--- src/rtl/wc_pkg.sv ---
// Shared constants and tile type for the Winograd F(3,3) datapath and its neighbours.
package wc_pkg;
  localparam int WC_DW   = 10;
  localparam int WC_M    = 3;
  localparam int WC_R    = 3;
  localparam int WC_TILE = WC_M + WC_R - 1;

  typedef logic [WC_TILE-1:0][WC_DW-1:0] wc_tile_t;
endpackage

--- src/rtl/wc_out_reg.sv ---
// Single-entry valid/ready output register carrying a payload and a last flag.
module wc_out_reg
  import wc_pkg::*;
#(
  parameter int W = WC_TILE * WC_DW
) (
  input  logic         clk,
  input  logic         rst,
  input  logic         i_load,
  input  logic [W-1:0] i_data,
  input  logic         i_last,
  input  logic         i_ready,
  output logic         o_valid,
  output logic [W-1:0] o_data,
  output logic         o_last,
  output logic         o_free
);
  logic         r_valid;
  logic         r_last;
  logic [W-1:0] r_data;

  assign o_free  = !r_valid || i_ready;
  assign o_valid = r_valid;
  assign o_data  = r_data;
  assign o_last  = r_last;

  // Load wins over drain so a tile accepted in the same cycle is replaced seamlessly.
  always_ff @(posedge clk or posedge rst) begin
    if (rst) begin
      r_valid <= 1'b0;
      r_last  <= 1'b0;
      r_data  <= '0;
    end else if (i_load) begin
      r_valid <= 1'b1;
      r_last  <= i_last;
      r_data  <= i_data;
    end else if (i_ready) begin
      r_valid <= 1'b0;
    end else begin
      r_valid <= r_valid;
    end
  end
endmodule

--- src/rtl/wc_tile_loader.sv ---
// Turns a one-sample-per-beat row stream into overlapping, zero-padded input tiles
// for the Winograd F(3,3) core.
module wc_tile_loader
  import wc_pkg::*;
#(
  parameter int DW   = WC_DW,
  parameter int TILE = WC_TILE,
  parameter int STEP = WC_M
) (
  input  logic               clk,
  input  logic               rst,
  input  logic [DW-1:0]      s_data,
  input  logic               s_valid,
  input  logic               s_last,
  output logic               s_ready,
  output logic [TILE*DW-1:0] m_tile,
  output logic               m_valid,
  output logic               m_last,
  input  logic               m_ready
);
  localparam int CW   = $clog2(TILE + 1);
  localparam int KEEP = TILE - STEP;

  logic [TILE-1:0][DW-1:0] r_win;
  logic [CW-1:0]           r_cnt;
  logic [TILE-1:0][DW-1:0] w_win_nxt;
  logic [TILE-1:0][DW-1:0] w_win_keep;
  logic [TILE-1:0][DW-1:0] w_tile;
  logic [CW-1:0]           w_cnt_nxt;
  logic                    w_accept;
  logic                    w_full;
  logic                    w_emit;
  logic                    w_free;

  assign s_ready   = !rst && w_free;
  assign w_accept  = s_valid && s_ready;
  assign w_cnt_nxt = r_cnt + CW'(1);
  assign w_full    = (w_cnt_nxt == CW'(TILE));
  assign w_emit    = w_accept && (s_last || w_full);

  // Window with the incoming sample placed, padded tile view, and the overlap kept after a full tile.
  always_comb begin
    w_win_nxt  = r_win;
    w_tile     = '0;
    w_win_keep = '0;
    for (int k = 0; k < TILE; k++) begin
      if (k == int'(r_cnt)) begin
        w_win_nxt[k] = s_data;
      end else begin
        w_win_nxt[k] = r_win[k];
      end
      if (k < int'(w_cnt_nxt)) begin
        w_tile[k] = w_win_nxt[k];
      end else begin
        w_tile[k] = '0;
      end
    end
    for (int j = 0; j < KEEP; j++) begin
      w_win_keep[j] = w_win_nxt[STEP + j];
    end
  end

  // Window and fill count; a row end always flushes so nothing leaks into the next row.
  always_ff @(posedge clk or posedge rst) begin
    if (rst) begin
      r_win <= '0;
      r_cnt <= '0;
    end else if (w_accept) begin
      if (s_last) begin
        r_win <= '0;
        r_cnt <= '0;
      end else if (w_full) begin
        r_win <= w_win_keep;
        r_cnt <= CW'(KEEP);
      end else begin
        r_win <= w_win_nxt;
        r_cnt <= w_cnt_nxt;
      end
    end else begin
      r_win <= r_win;
      r_cnt <= r_cnt;
    end
  end

  wc_out_reg #(
    .W (TILE * DW)
  ) u_out_reg (
    .clk     (clk),
    .rst     (rst),
    .i_load  (w_emit),
    .i_data  (w_tile),
    .i_last  (s_last),
    .i_ready (m_ready),
    .o_valid (m_valid),
    .o_data  (m_tile),
    .o_last  (m_last),
    .o_free  (w_free)
  );
endmodule

--- config.mk ---
export PLATFORM = asap7
export DESIGN_NAME = wc_tile_loader
export DESIGN_NICKNAME = d
export VERILOG_FILES = /design/src/rtl/wc_pkg.sv /design/src/rtl/wc_out_reg.sv /design/src/rtl/wc_tile_loader.sv
export SDC_FILE = /design/constraint.sdc
export NUM_CORES = 1
export LEC_CHECK = 0
export BUFFER_PORTS_ARGS = -buffer_cell BUFx4_ASAP7_75t_R
export CAP_MARGIN = 0
export CELL_PAD_IN_SITES_DETAIL_PLACEMENT = 0
export CELL_PAD_IN_SITES_GLOBAL_PLACEMENT = 1
export CORE_MARGIN = 1.2
export CORE_UTILIZATION = 35
export CORNER = BC
export CTS_CLUSTER_SIZE = 40
export DETAILED_ROUTE_END_ITERATION = 8
export GPL_TIMING_DRIVEN = 0
export PLACE_DENSITY_LB_ADDON = 0.1
export RECOVER_POWER = 100
export SYNTH_ARGS = -nofsm -noshare
export SYNTH_HDL_FRONTEND = slang
export SYNTH_SLANG_ARGS = --single-unit
--- constraint.sdc ---
# times in ps, capacitances in fF
create_clock -name clk -period 652 [get_ports clk]
set_input_delay 97.8 -clock clk [delete_from_list [all_inputs] [get_ports clk]]
set_output_delay 97.8 -clock clk [all_outputs]
set_load 10 [all_outputs]
Word-level counts from Yosys, hierarchy flattened
Cells that the tools add are included.

storage, ports and cells
  register bits after elaboration = 105
  bits in latches = 0
  RAM bits = 0
  ROM bits = 0
  output and inout port bits = 53
  logic and storage cells = 45
  memories = 0

operators by class
  add/sub/neg operators = 1
  multipliers = 0
  divide/modulo/power cells = 0
  $lt $le $gt $ge = 5
  eq/ne operators = 5
  shift-type cells = 0
  muxes and demuxes = 16
  bitwise logic cells = 0
  reduce and logical (&&, ||, !) cells = 9

operator list
  operator                                            count
  2-to-1 mux 10 bit                                   10
  2-to-1 mux 50 bit                                   2
  == test 3 bit (first input constant)                3
  < comparator 1 x 3 -> 1 bit (first input constant)  2
  < comparator 2 x 3 -> 1 bit (first input constant)  2
  2-to-1 mux 3 bit                                    2
  adder 3 x 1 -> 3 bit (second input constant)        1
  == test 2 x 3 -> 1 bit (first input constant)       1
  == test 3 bit (second input constant)               1
  logical AND 1 bit                                   3
  logical NOT 3 bit                                   1
  < comparator 3 bit (first input constant)           1
  logical NOT 1 bit                                   2
  logical OR 1 bit                                    2
  2-to-1 mux 1 bit                                    2
  nonzero test 2 bit                                  1

Logic depth before layout (Yosys ltp)
Gate-level depths: netlist (run 1).

  depth after elaboration = 6
  depth in mapped cells = 7
  gate-level depth less buffers = 4

Modules after synthesis
From an unflattened synthesis (run 1), not the netlist that was laid out.

unflattened totals
  cell total of the unflattened synthesis = 558
  area, all modules = 79.548 µm²

modules (own cells, without submodules)
  module          times used  cells an instance  area an instance (µm²)  sequential area each (µm²)
  wc_tile_loader  1           336                46.073                  20.091
  wc_out_reg      1           222                33.476                  19.712

Worst setup path after synthesis (run 1)
OpenSTA, ideal clock, no wires.

  kind = input port to flip-flop
  start point = input port rst
  end point = register u_out_reg.r_data[20] (netlist: u_out_reg.o_data[20])
  data arrival time = 298.1 ps
  slack = 338.6 ps
  stages on the path = 7
  path buffers = 3
  cells stage by stage = INVx3 OA211x2 BUFx6f BUFx12f BUFx4f AO21x1 OAI21x1

between the ends
  word-level cells in the longest chain between the ends = 4

ends and longest elaborated chain
  element                             RTL line              RTL
  from (decl)                         wc_tile_loader.sv:11  input logic rst,
  logical NOT 1 bit (no source line)  -
  logical AND 1 bit                   wc_tile_loader.sv:35  assign s_ready = !rst && w_free;
  logical AND 1 bit                   wc_tile_loader.sv:36  assign w_accept = s_valid && s_ready;
  logical AND 1 bit                   wc_tile_loader.sv:39  assign w_emit = w_accept && (s_last || w_full);
  to (signal assigned)                wc_out_reg.sv:36      r_data <= i_data;
  to (decl)                           wc_out_reg.sv:20      logic [W-1:0] r_data;

Every way passes these cells.
A chain may end at the register's enable or synchronous reset.

Worst setup path after layout (run 1)
  start point = input port rst
  end point = register u_out_reg.r_data[28] (netlist: u_out_reg.o_data[28])

Same word-level chain as after synthesis.

==> flow_summary.json, run 1 <==
{
  "ctsHoldBuffers": 0,
  "clk_root_buffer_cell": "BUFx4",
  "wl_m4_microns": 143,
  "clk_latency_ps": 49,
  "synthSimpleGateAreaFrac_pct": 10.9,
  "grt_usage_pct": 7.96,
  "cts_buffers": 9,
  "m2_length_microns": 814,
  "dp.final_hpwl_mm": 1.40,
  "grt_start_max_net_pins": 40,
  "drt_wl_total_mm": 1.98,
  "cp.arrival_ps": 362,
  "nNetsFinal": 735,
  "fp.coreArea_sq_um": 224,
  "synth_ff_type": "DFFASRHQNx1",
  "fin_ws_ps": 325,
  "cts_max_path_buffers": 2,
  "area_growth_pct": 17.7,
  "crit_end": "u_out_reg.o_data[28]$_DFFE_PP0P_",
  "r2r_cells": 5,
  "synthXorXnorAreaFrac_pct": 0.200,
  "io_pins": 68,
  "grt_first_pass_wirelength_mm": 3.06,
  "netlist.area_leader.share_pct": 49.5,
  "pwr_density_cell_mw_per_mm2": 8950,
  "fin_skew_ps": 2.87,
  "utilization_pct": 42.3,
  "wl_per_cell_microns": 2.37,
  "critPathLaunch": "rst",
  "crit_chain": "BUFx4 -> INVx1 -> OA211x2 -> BUFx2 -> BUFx2 -> BUFx2 -> AO21x1 -> OAI21x1",
  "finalWeightedCongestion": 0.581,
  "cts_resized": 0,
  "synth_area_sq_um": 80.3,
  "design_area_sq_um": 94.6,
  "cp-end-kind": "flip-flop",
  "num_vias": 5922,
  "first_pass_iters": 6,
  "hold_violations": 0,
  "required_ps": 688,
  "synth.most_common_cell": "DFFASRHQNx1",
  "die_x_microns": 17.6,
  "synth_fa_ha_area_share_pct": 0,
  "hold_start": "u_out_reg.o_data[4]$_DFFE_PP0P_",
  "synth_compound_area_share_pct": 28.2,
  "diodes": 0,
  "yosys-top-cells-area": "DFFASRHQNx1 (50%), OAI22x1 (7.8%), AO32x1 (5.8%), INVx1 (5.2%), AO21x1 (4.8%)",
  "synth_area_per_cell_sq_um": 0.150,
  "detail-route-antenna-nets": 0,
  "synthTopCellsByCount": "DFFASRHQNx1 (105), INVx1 (96), AO21x1 (44), OAI22x1 (43), AO32x1 (40)",
  "fin_crit_ps": 327,
  "cts_tree": "built",
  "viasPerCell": 7.09,
  "slew_headroom_pct": 34.8,
  "drive_above_1_share_pct": 25.5,
  "cts_num_sinks": 105,
  "first_global_vias": 5437,
  "yosysWarnings": 1,
  "drv_slew": 0,
  "place_ws_ps": 365,
  "worst_setup_path_start_kind": "primary input",
  "row_count": 55,
  "finalSetupTns_ps": 0,
  "port_buffers": 67,
  "ctsHtreeMaxLevel": 3,
  "reg2reg_to": "u_out_reg.o_data[2]$_DFFE_PP0P_",
  "netlist_instances": 536,
  "p_leak_uw": 0.0415,
  "worst_slew_pin_slew_ps": 209,
  "cp_slowest_stage_delay_ps": 72,
  "synth_comb_area_leader": "compound AO/OA/AOI/OAI gates",
  "r2r_start": "r_cnt[0]$_DFFE_PP0P_",
  "ys_async_sr_fraction_pct": 100,
  "globalRoute.totalOverflow": 0,
  "max_cap_violations": 0,
  "ys_types": 30,
  "path_buf_inv": 5,
  "die_area_sq_um": 308,
  "yosysSeqAreaShare_pct": 49.5,
  "fmax_mhz": 3060,
  "grt_setup_unrepaired": "no",
  "postCtsSetupRepairBufs": 0,
  "synth_top_area_cell": "DFFASRHQNx1",
  "drcViolationCount": 0,
  "setup_viol": 0,
  "drt-initial-drc-count": 221,
  "ir_drop_mv": 2.44,
  "path_clk_slew_ps": 22,
  "crit_type": "in2reg",
  "r2r_slack_ps": 453,
  "status": "completed",
  "crit_top_cell": "BUFx2",
  "critPathMaxFanout": 33,
  "crit_family": "buffers and inverters",
  "start_util_pct": 35.9,
  "synth-seq-cells": 105,
  "final.period_utilization_pct": 50.1,
  "die_y_microns": 17.6,
  "crit_cells": 8,
  "dpl-instance-area_sq_um": 95.6,
  "route.m3.wl_microns": 974,
  "holdCritPathClass": "reg2reg",
  "cp_slowest_cell": "INVx1"
}
==> worst min-delay path by stage <==
stage | endpoint | depth (start not counted)
after global routing | u_out_reg.o_data[4]$_DFFE_PP0P_ | 1
final | u_out_reg.o_data[4]$_DFFE_PP0P_ | 1
after global placement | u_out_reg.o_data[35]$_DFFE_PP0P_ | 1
after CTS | u_out_reg.o_data[4]$_DFFE_PP0P_ | 1
after floorplan | u_out_reg.o_data[0]$_DFFE_PP0P_ | 1
after detailed placement | u_out_reg.o_data[37]$_DFFE_PP0P_ | 1
==> state kept, by name, indices dropped and copies added (netlist names) <==
register and count:
r_cnt 3, u_out_reg.o_last 1, u_out_reg.o_valid 1, u_out_reg.o_data 50, r_win 50
==> per-stage QoR <==
stage	hold WS (ps)	total power (uW)	instances
floorplan	37.3	633	640
global placement	38.5	727	817
detailed placement	39.1	730	819
CTS	39.4	876	835
global route	40.3	877	835
finish	38.9	847	835
==> logic make-up after synthesis <==
| group | after synthesis |
|---|---|
| buffers and inverters | 142 |
| other | 1 |
| XOR/XNOR | 1 |
| flip-flops | 105 |
| AO/OA/AOI/OAI | 193 |
| AND/OR/NAND/NOR | 94 |
==> layout by cell type (no fill, tap or decap), types with 3 or more instances in the layout <==
master,n
BUFx3,9
BUFx4,23
NAND2x1,26
AO32x1,40
AND3x1,11
BUFx8,3
OAI21x1,11
OAI22x1,43
DFFASRHQNx1,105
BUFx6f,5
OA21x2,12
TIEHIx1,105
AND2x2,15
AOI21x1,9
BUFx2,85
AND4x1,9
OA211x2,21
AO21x1,44
NOR2x1,14
BUFx4f,3
INVx1,97
AO221x1,12
OR3x1,13
==> layout make-up <==
| type | instances | area [sq um] |
|---|---|---|
| tie cells | 105 | 4.59 |
| flip-flops and latches | 105 | 39.8 |
| fillers | 1206 | 129 |
| repair buffers | 69 | 5.44 |
| multi-input cells | 288 | 31.5 |
| plain buffers | 45 | 3.91 |
| inverters | 97 | 4.24 |
| clock inverters | 1 | 0.0729 |
| well taps | 110 | 3.21 |
| clock buffers | 15 | 1.82 |
==> metal layers <==
layer  part of all wire [%]  track usage, %  up-vias
M1                        -               -     2135
M4                      7.2            2.17       57
M7                        0               0        -
M5                      2.5            2.11        0
M6                        0               0        0
M3                       49            15.8      320
M2                       41            18.9     3410
==> power breakdown <==
part	switching, uW	internal (uW)	total (uW)
combinational	278	143	421
clock	78.6	68.8	147
sequential	31.4	247	278
total	388	459	847
Note: power is estimated with default switching activity, not from simulation.
==> run 2, diff against run 1 <==
- ABC_AREA: not set -> 1
- clock period: 652 -> 331 ps (I/O delays scaled with it)
==> flow_summary.json, run 2 <==
{
  "postCtsSetupRepairBufs": 0,
  "ctsHoldBuffers": 0,
  "cts_buffers": 9,
  "area_growth_pct": 16.3,
  "worst_slew_pin_slew_ps": 209,
  "status": "completed",
  "wl_m4_microns": 131,
  "fin_skew_ps": 3.70,
  "synth_area_sq_um": 91.9,
  "worst_setup_path_start_kind": "primary input",
  "nNetsFinal": 866,
  "holdCritPathClass": "in2reg",
  "critPathMaxFanout": 53,
  "cp_slowest_cell": "OA21x2",
  "m2_length_microns": 942,
  "grt_first_pass_wirelength_mm": 3.52,
  "drv_slew": 0,
  "drt-initial-drc-count": 66,
  "synthTopCellsByCount": "OAI21x1 (192), DFFASRHQNx1 (105), INVx1 (90), NOR2x1 (66), NAND2x1 (59)",
  "netlist.area_leader.share_pct": 43.3,
  "netlist_instances": 668,
  "cts_num_sinks": 105,
  "synth_area_per_cell_sq_um": 0.138,
  "first_global_vias": 6105,
  "detail-route-antenna-nets": 0,
  "grt_setup_unrepaired": "no",
  "diodes": 0,
  "yosysWarnings": 1,
  "hold_violations": 0,
  "p_leak_uw": 0.0476,
  "pwr_density_cell_mw_per_mm2": 18900,
  "ys_async_sr_fraction_pct": 100,
  "cp-end-kind": "output port",
  "grt_start_max_net_pins": 55,
  "start_util_pct": 35.7,
  "yosysSeqAreaShare_pct": 43.3,
  "first_pass_iters": 4,
  "drt_wl_total_mm": 2.31,
  "dpl-instance-area_sq_um": 107,
  "synth-seq-cells": 105,
  "io_pins": 68,
  "die_x_microns": 18.6,
  "fp.coreArea_sq_um": 257,
  "fin_crit_ps": 267,
  "drcViolationCount": 0,
  "clk_root_buffer_cell": "BUFx4",
  "required_ps": 281,
  "worstHoldPathCells": 2,
  "crit_top_cell": "BUFx2",
  "finalWeightedCongestion": 0.548,
  "clk_latency_ps": 52,
  "max_cap_violations": 0,
  "cp.arrival_ps": 217,
  "synth.most_common_cell": "OAI21x1",
  "slew_headroom_pct": 34.5,
  "cp_slowest_stage_delay_ps": 35,
  "fmax_mhz": 3750,
  "final.period_utilization_pct": 80.7,
  "wl_per_cell_microns": 2.37,
  "route.m3.wl_mm": 1.19,
  "ctsHtreeMaxLevel": 3,
  "final_cell_mix": "OAI21x1 (192), DFFASRHQNx1 (105), TIEHIx1 (105)",
  "crit_type": "in2out",
  "synth_ff_type": "DFFASRHQNx1",
  "design_area_sq_um": 107,
  "viasPerCell": 6.66,
  "cts_max_path_buffers": 2,
  "globalRoute.totalOverflow": 0,
  "die_y_microns": 18.6,
  "setup_viol": 0,
  "placed_cells_incl_taps": 958,
  "num_vias": 6484,
  "ir_drop_mv": 6.97,
  "synth_top_area_cell": "DFFASRHQNx1",
  "ys_types": 19,
  "path_clk_slew_ps": 23,
  "grt_usage_pct": 8.21,
  "die_area_sq_um": 346,
  "row_count": 59,
  "crit_chain": "BUFx4 -> INVx3 -> OA21x2 -> BUFx2 -> BUFx2",
  "cts_tree": "built",
  "drive_above_1_share_pct": 17.5,
  "port_buffers": 67,
  "mostFrequentLayoutCell": "OAI21x1",
  "cts_resized": 0,
  "dp.final_hpwl_mm": 1.75,
  "final_cells": 973,
  "yosys-top-cells-area": "DFFASRHQNx1 (43%), OAI21x1 (24%), NOR2x1 (6.3%), NAND2x1 (5.6%), INVx1 (4.3%)",
  "r2r_cells": 8
}
run 2: cell types whose count changed after synthesis, sizes merged, moves of 13 or more:
cell and delta:
OAI21 +181, OAI22 -42, AO32 -40, NOR2 +54, NAND2 +35, OA211 -21, OR3 -13
run 2: final timing paths:
check | start | endpoint | slack [ps]
min in group asynchronous | rst | u_out_reg.o_data[41]$_DFFE_PP0P_ | 13
max in group asynchronous | rst | u_out_reg.o_data[9]$_DFFE_PP0P_ | 182
worst min-delay path | m_ready | u_out_reg.o_valid$_DFFE_PP0P_ | 6
worst max-delay path | rst | s_ready | 64
worst max register to register | r_cnt[1]$_DFFE_PP0P_ | u_out_reg.o_data[18]$_DFFE_PP0P_ | 108
worst min register to register | u_out_reg.o_valid$_DFFE_PP0P_ | u_out_reg.o_valid$_DFFE_PP0P_ | 42
run 2: through the flow:
step                setup TNS [ps]  hold WS [ps]  worst slack, ps  power, uW  util (%)
floorplan                        0          39.1             26.6       1590         -
global placement             -4545          40.3            -52.0       1810      41.5
detailed placement               0          41.7             51.8       1820      41.6
CTS                              0          4.53             64.2       2080      42.3
global route                     0          2.20             56.6       2100      41.6
finish                           0          5.84             64.0       2020      41.6
run 2: routing by layer:
layer	share of wire (%)	track usage, %	vias up
M7	0	0	-
M6	0	0	0
M5	1.9	1.64	0
M4	5.7	1.95	53
M3	51	17.0	248
M2	41	19.4	3767
M1	-	-	2416
run 2: area by class of cell:
cell class | instances | area (sq um)
Buffer | 47 | 3.48
Clock buffer | 10 | 1.09
Clock inverter | 5 | 0.685
Fill cell | 1361 | 150
Inverter | 93 | 4.11
Multi-Input combinational cell | 422 | 44.4
Sequential cell | 105 | 39.8
Tap cell | 118 | 3.44
Tie cell | 105 | 4.59
Timing Repair Buffer | 68 | 5.37
run 2: kinds of logic (layout without fill, tap and decap cells):
kind of cell           count (synthesis)  in the layout  share of synthesized area (%)
other                                  1            105                         0.0476
AND/OR/NAND/NOR                      174            174                           17.9
flip-flops                           105            105                           43.3
AO/OA/AOI/OAI                        248            248                           30.4
buffers and inverters                140            223                           8.33
run 2: power by group:
group / internal (uW) / switching [uW]
clock: 90.7 / 178
sequential: 511 / 43.6
combinational: 334 / 863
run 2: worst max-delay path, delay by kind of cell:
kind,cells,cell delay [ps]
AO/OA/AOI/OAI,1,35
buffers and inverters,4,104
==> run 3, diff against run 2 <==
- ABC_AREA: 1 -> 0
- clock period: 331 -> 270 ps (I/O delays scaled with it)
==> flow_summary.json, run 3 (synthesis gave the netlist of run 1 again) <==
{
  "status": "completed",
  "drt-initial-drc-count": 196,
  "row_count": 55,
  "drt_wl_total_mm": 1.98,
  "nNetsFinal": 735,
  "ir_drop_mv": 5.88,
  "finalWeightedCongestion": 0.581,
  "p_sw_uw": 936,
  "max_cap_violations": 0,
  "pwr_density_cell_mw_per_mm2": 21500,
  "fin_crit_ps": 210,
  "num_vias": 5959,
  "drcViolationCount": 0,
  "clk_latency_ps": 49,
  "globalRoute.totalOverflow": 0,
  "first_pass_iters": 5,
  "wl_per_cell_microns": 2.37,
  "ctsHoldBuffers": 0,
  "cp-end-kind": "flip-flop",
  "diodes": 0,
  "required_ps": 306,
  "detail-route-antenna-nets": 0,
  "die_y_microns": 17.6,
  "port_buffers": 67,
  "cp.arrival_ps": 246,
  "path_clk_slew_ps": 22,
  "grt_usage_pct": 7.96,
  "clk_root_buffer_cell": "BUFx4",
  "viasPerCell": 7.14,
  "drv_slew": 0,
  "swShare_pct": 45.8,
  "fp.coreArea_sq_um": 224,
  "grt_start_max_net_pins": 40,
  "io_pins": 68,
  "die_x_microns": 17.6,
  "cts_resized": 0,
  "setup_viol": 0,
  "die_area_sq_um": 308,
  "dp.final_hpwl_mm": 1.40,
  "grt_first_pass_wirelength_mm": 3.06,
  "crit_chain": "BUFx2 -> NAND3x1 -> BUFx2 -> AOI21x1 -> NAND2x1 -> AO32x1",
  "p_leak_uw": 0.0420,
  "cts_max_path_buffers": 2,
  "fin_skew_ps": 2.78,
  "final_cell_mix": "DFFASRHQNx1 (105), TIEHIx1 (105), INVx1 (96)",
  "cts_tree": "built",
  "first_global_vias": 5437,
  "dpl-instance-area_sq_um": 95.6,
  "crit_type": "reg2reg",
  "fin_ws_ps": 60.1,
  "cts_num_sinks": 105,
  "cts_buffers": 9,
  "fmax_mhz": 4760,
  "clockPowerShare_pct": 17.4,
  "postCtsSetupRepairBufs": 0,
  "critPathMaxFanout": 10,
  "ctsHtreeMaxLevel": 3,
  "grt_setup_unrepaired": "no",
  "p_int_uw": 1110,
  "start_util_pct": 35.9,
  "area_growth_pct": 18.3,
  "holdCritPathClass": "in2async",
  "cp_slowest_stage_delay_ps": 58,
  "slew_headroom_pct": 57.7,
  "final.period_utilization_pct": 77.8,
  "design_area_sq_um": 95.0,
  "utilization_pct": 42.5,
  "seq_power_share_pct": 32.9,
  "worst_setup_path_start_kind": "flip-flop",
  "hold_violations": 0,
  "worst_slew_pin_slew_ps": 135,
  "p_comb_share_pct": 49.6,
  "cp_slowest_cell": "DFFASRHQNx1",
  "holdWs_ps": 7.91,
  "crit_top_cell": "BUFx2",
  "drive_above_1_share_pct": 25.7,
  "place_ws_ps": 39.9
}
==> run 3: cell count changes in the layout (fill, tap and decap cells not counted), moves of 15 or more <==
| cell | delta |
|---|---|
| OA211x2 | +21 |
| OAI21x1 | -181 |
| NAND2x1 | -35 |
| OAI22x1 | +42 |
| NOR2x1 | -52 |
| AO32x1 | +40 |
| BUFx2 | -15 |
==> run 3: final timing paths <==
path	start	end	slack [ps]	cells after the start
worst max-delay path	r_cnt[0]$_DFFE_PP0P_	r_win[7]$_DFFE_PP0P_	60	6
worst min-delay path	rst	u_out_reg.o_data[28]$_DFFE_PP0P_	8	2
worst max register to register	r_cnt[0]$_DFFE_PP0P_	r_win[7]$_DFFE_PP0P_	60	6
worst min register to register	u_out_reg.o_data[4]$_DFFE_PP0P_	u_out_reg.o_data[4]$_DFFE_PP0P_	39	1
max in group asynchronous	rst	r_win[1]$_DFFE_PP0P_	97	4
min in group clk	s_valid	u_out_reg.o_last$_DFFE_PP0P_	11	2
==> run 3: power groups by stage <==
stage | logic [uW] | clock network (uW) | registers (uW)
global route | 1050 | 381 | 680
finish | 1010 | 356 | 672
detailed placement | 1080 | 0 | 688
CTS | 1080 | 364 | 673
global placement | 1070 | 0 | 686
floorplan | 851 | 0 | 678
==> run 3: metal layers <==
| layer | vias up | part of all wire [%] | routed length (microns) | GRT usage [%] |
|---|---|---|---|---|
| M1 | 2135 | - | - | - |
| M2 | 3422 | 41 | 809 | 18.9 |
| M3 | 346 | 49 | 969 | 15.8 |
| M4 | 56 | 7.8 | 154 | 2.17 |
| M5 | 0 | 2.5 | 49 | 2.11 |
| M6 | 0 | 0 | 0 | 0 |
| M7 | - | 0 | 0 | 0 |
==> run 3: per-stage QoR <==
stage / total power [uW] / cells / setup TNS (ps)
2_1_floorplan: 1530 / 640 / 0
3_3_place_gp: 1760 / 817 / -3153
3_5_place_dp: 1760 / 819 / 0
4_1_cts: 2120 / 835 / 0
5_1_grt: 2110 / 835 / 0
6_report: 2040 / 835 / 0
==> run 3: area by class of cell <==
type / count / area [sq um]
Fill cell: 1208 / 129
Sequential cell: 105 / 39.8
Multi-Input combinational cell: 288 / 31.5
Timing Repair Buffer: 69 / 5.44
Tie cell: 105 / 4.59
Buffer: 45 / 4.30
Inverter: 97 / 4.27
Tap cell: 110 / 3.21
Clock buffer: 15 / 1.82
Clock inverter: 1 / 0.0729
==> run 3: worst max-delay path: cells and delay by family (launching register included) <==
kind                   cells  cell delay (ps)
buffers and inverters      2               66
DFF                        1               58
and+or+nand+nor            2               35
AOI/OAI and AO/OA          2               35
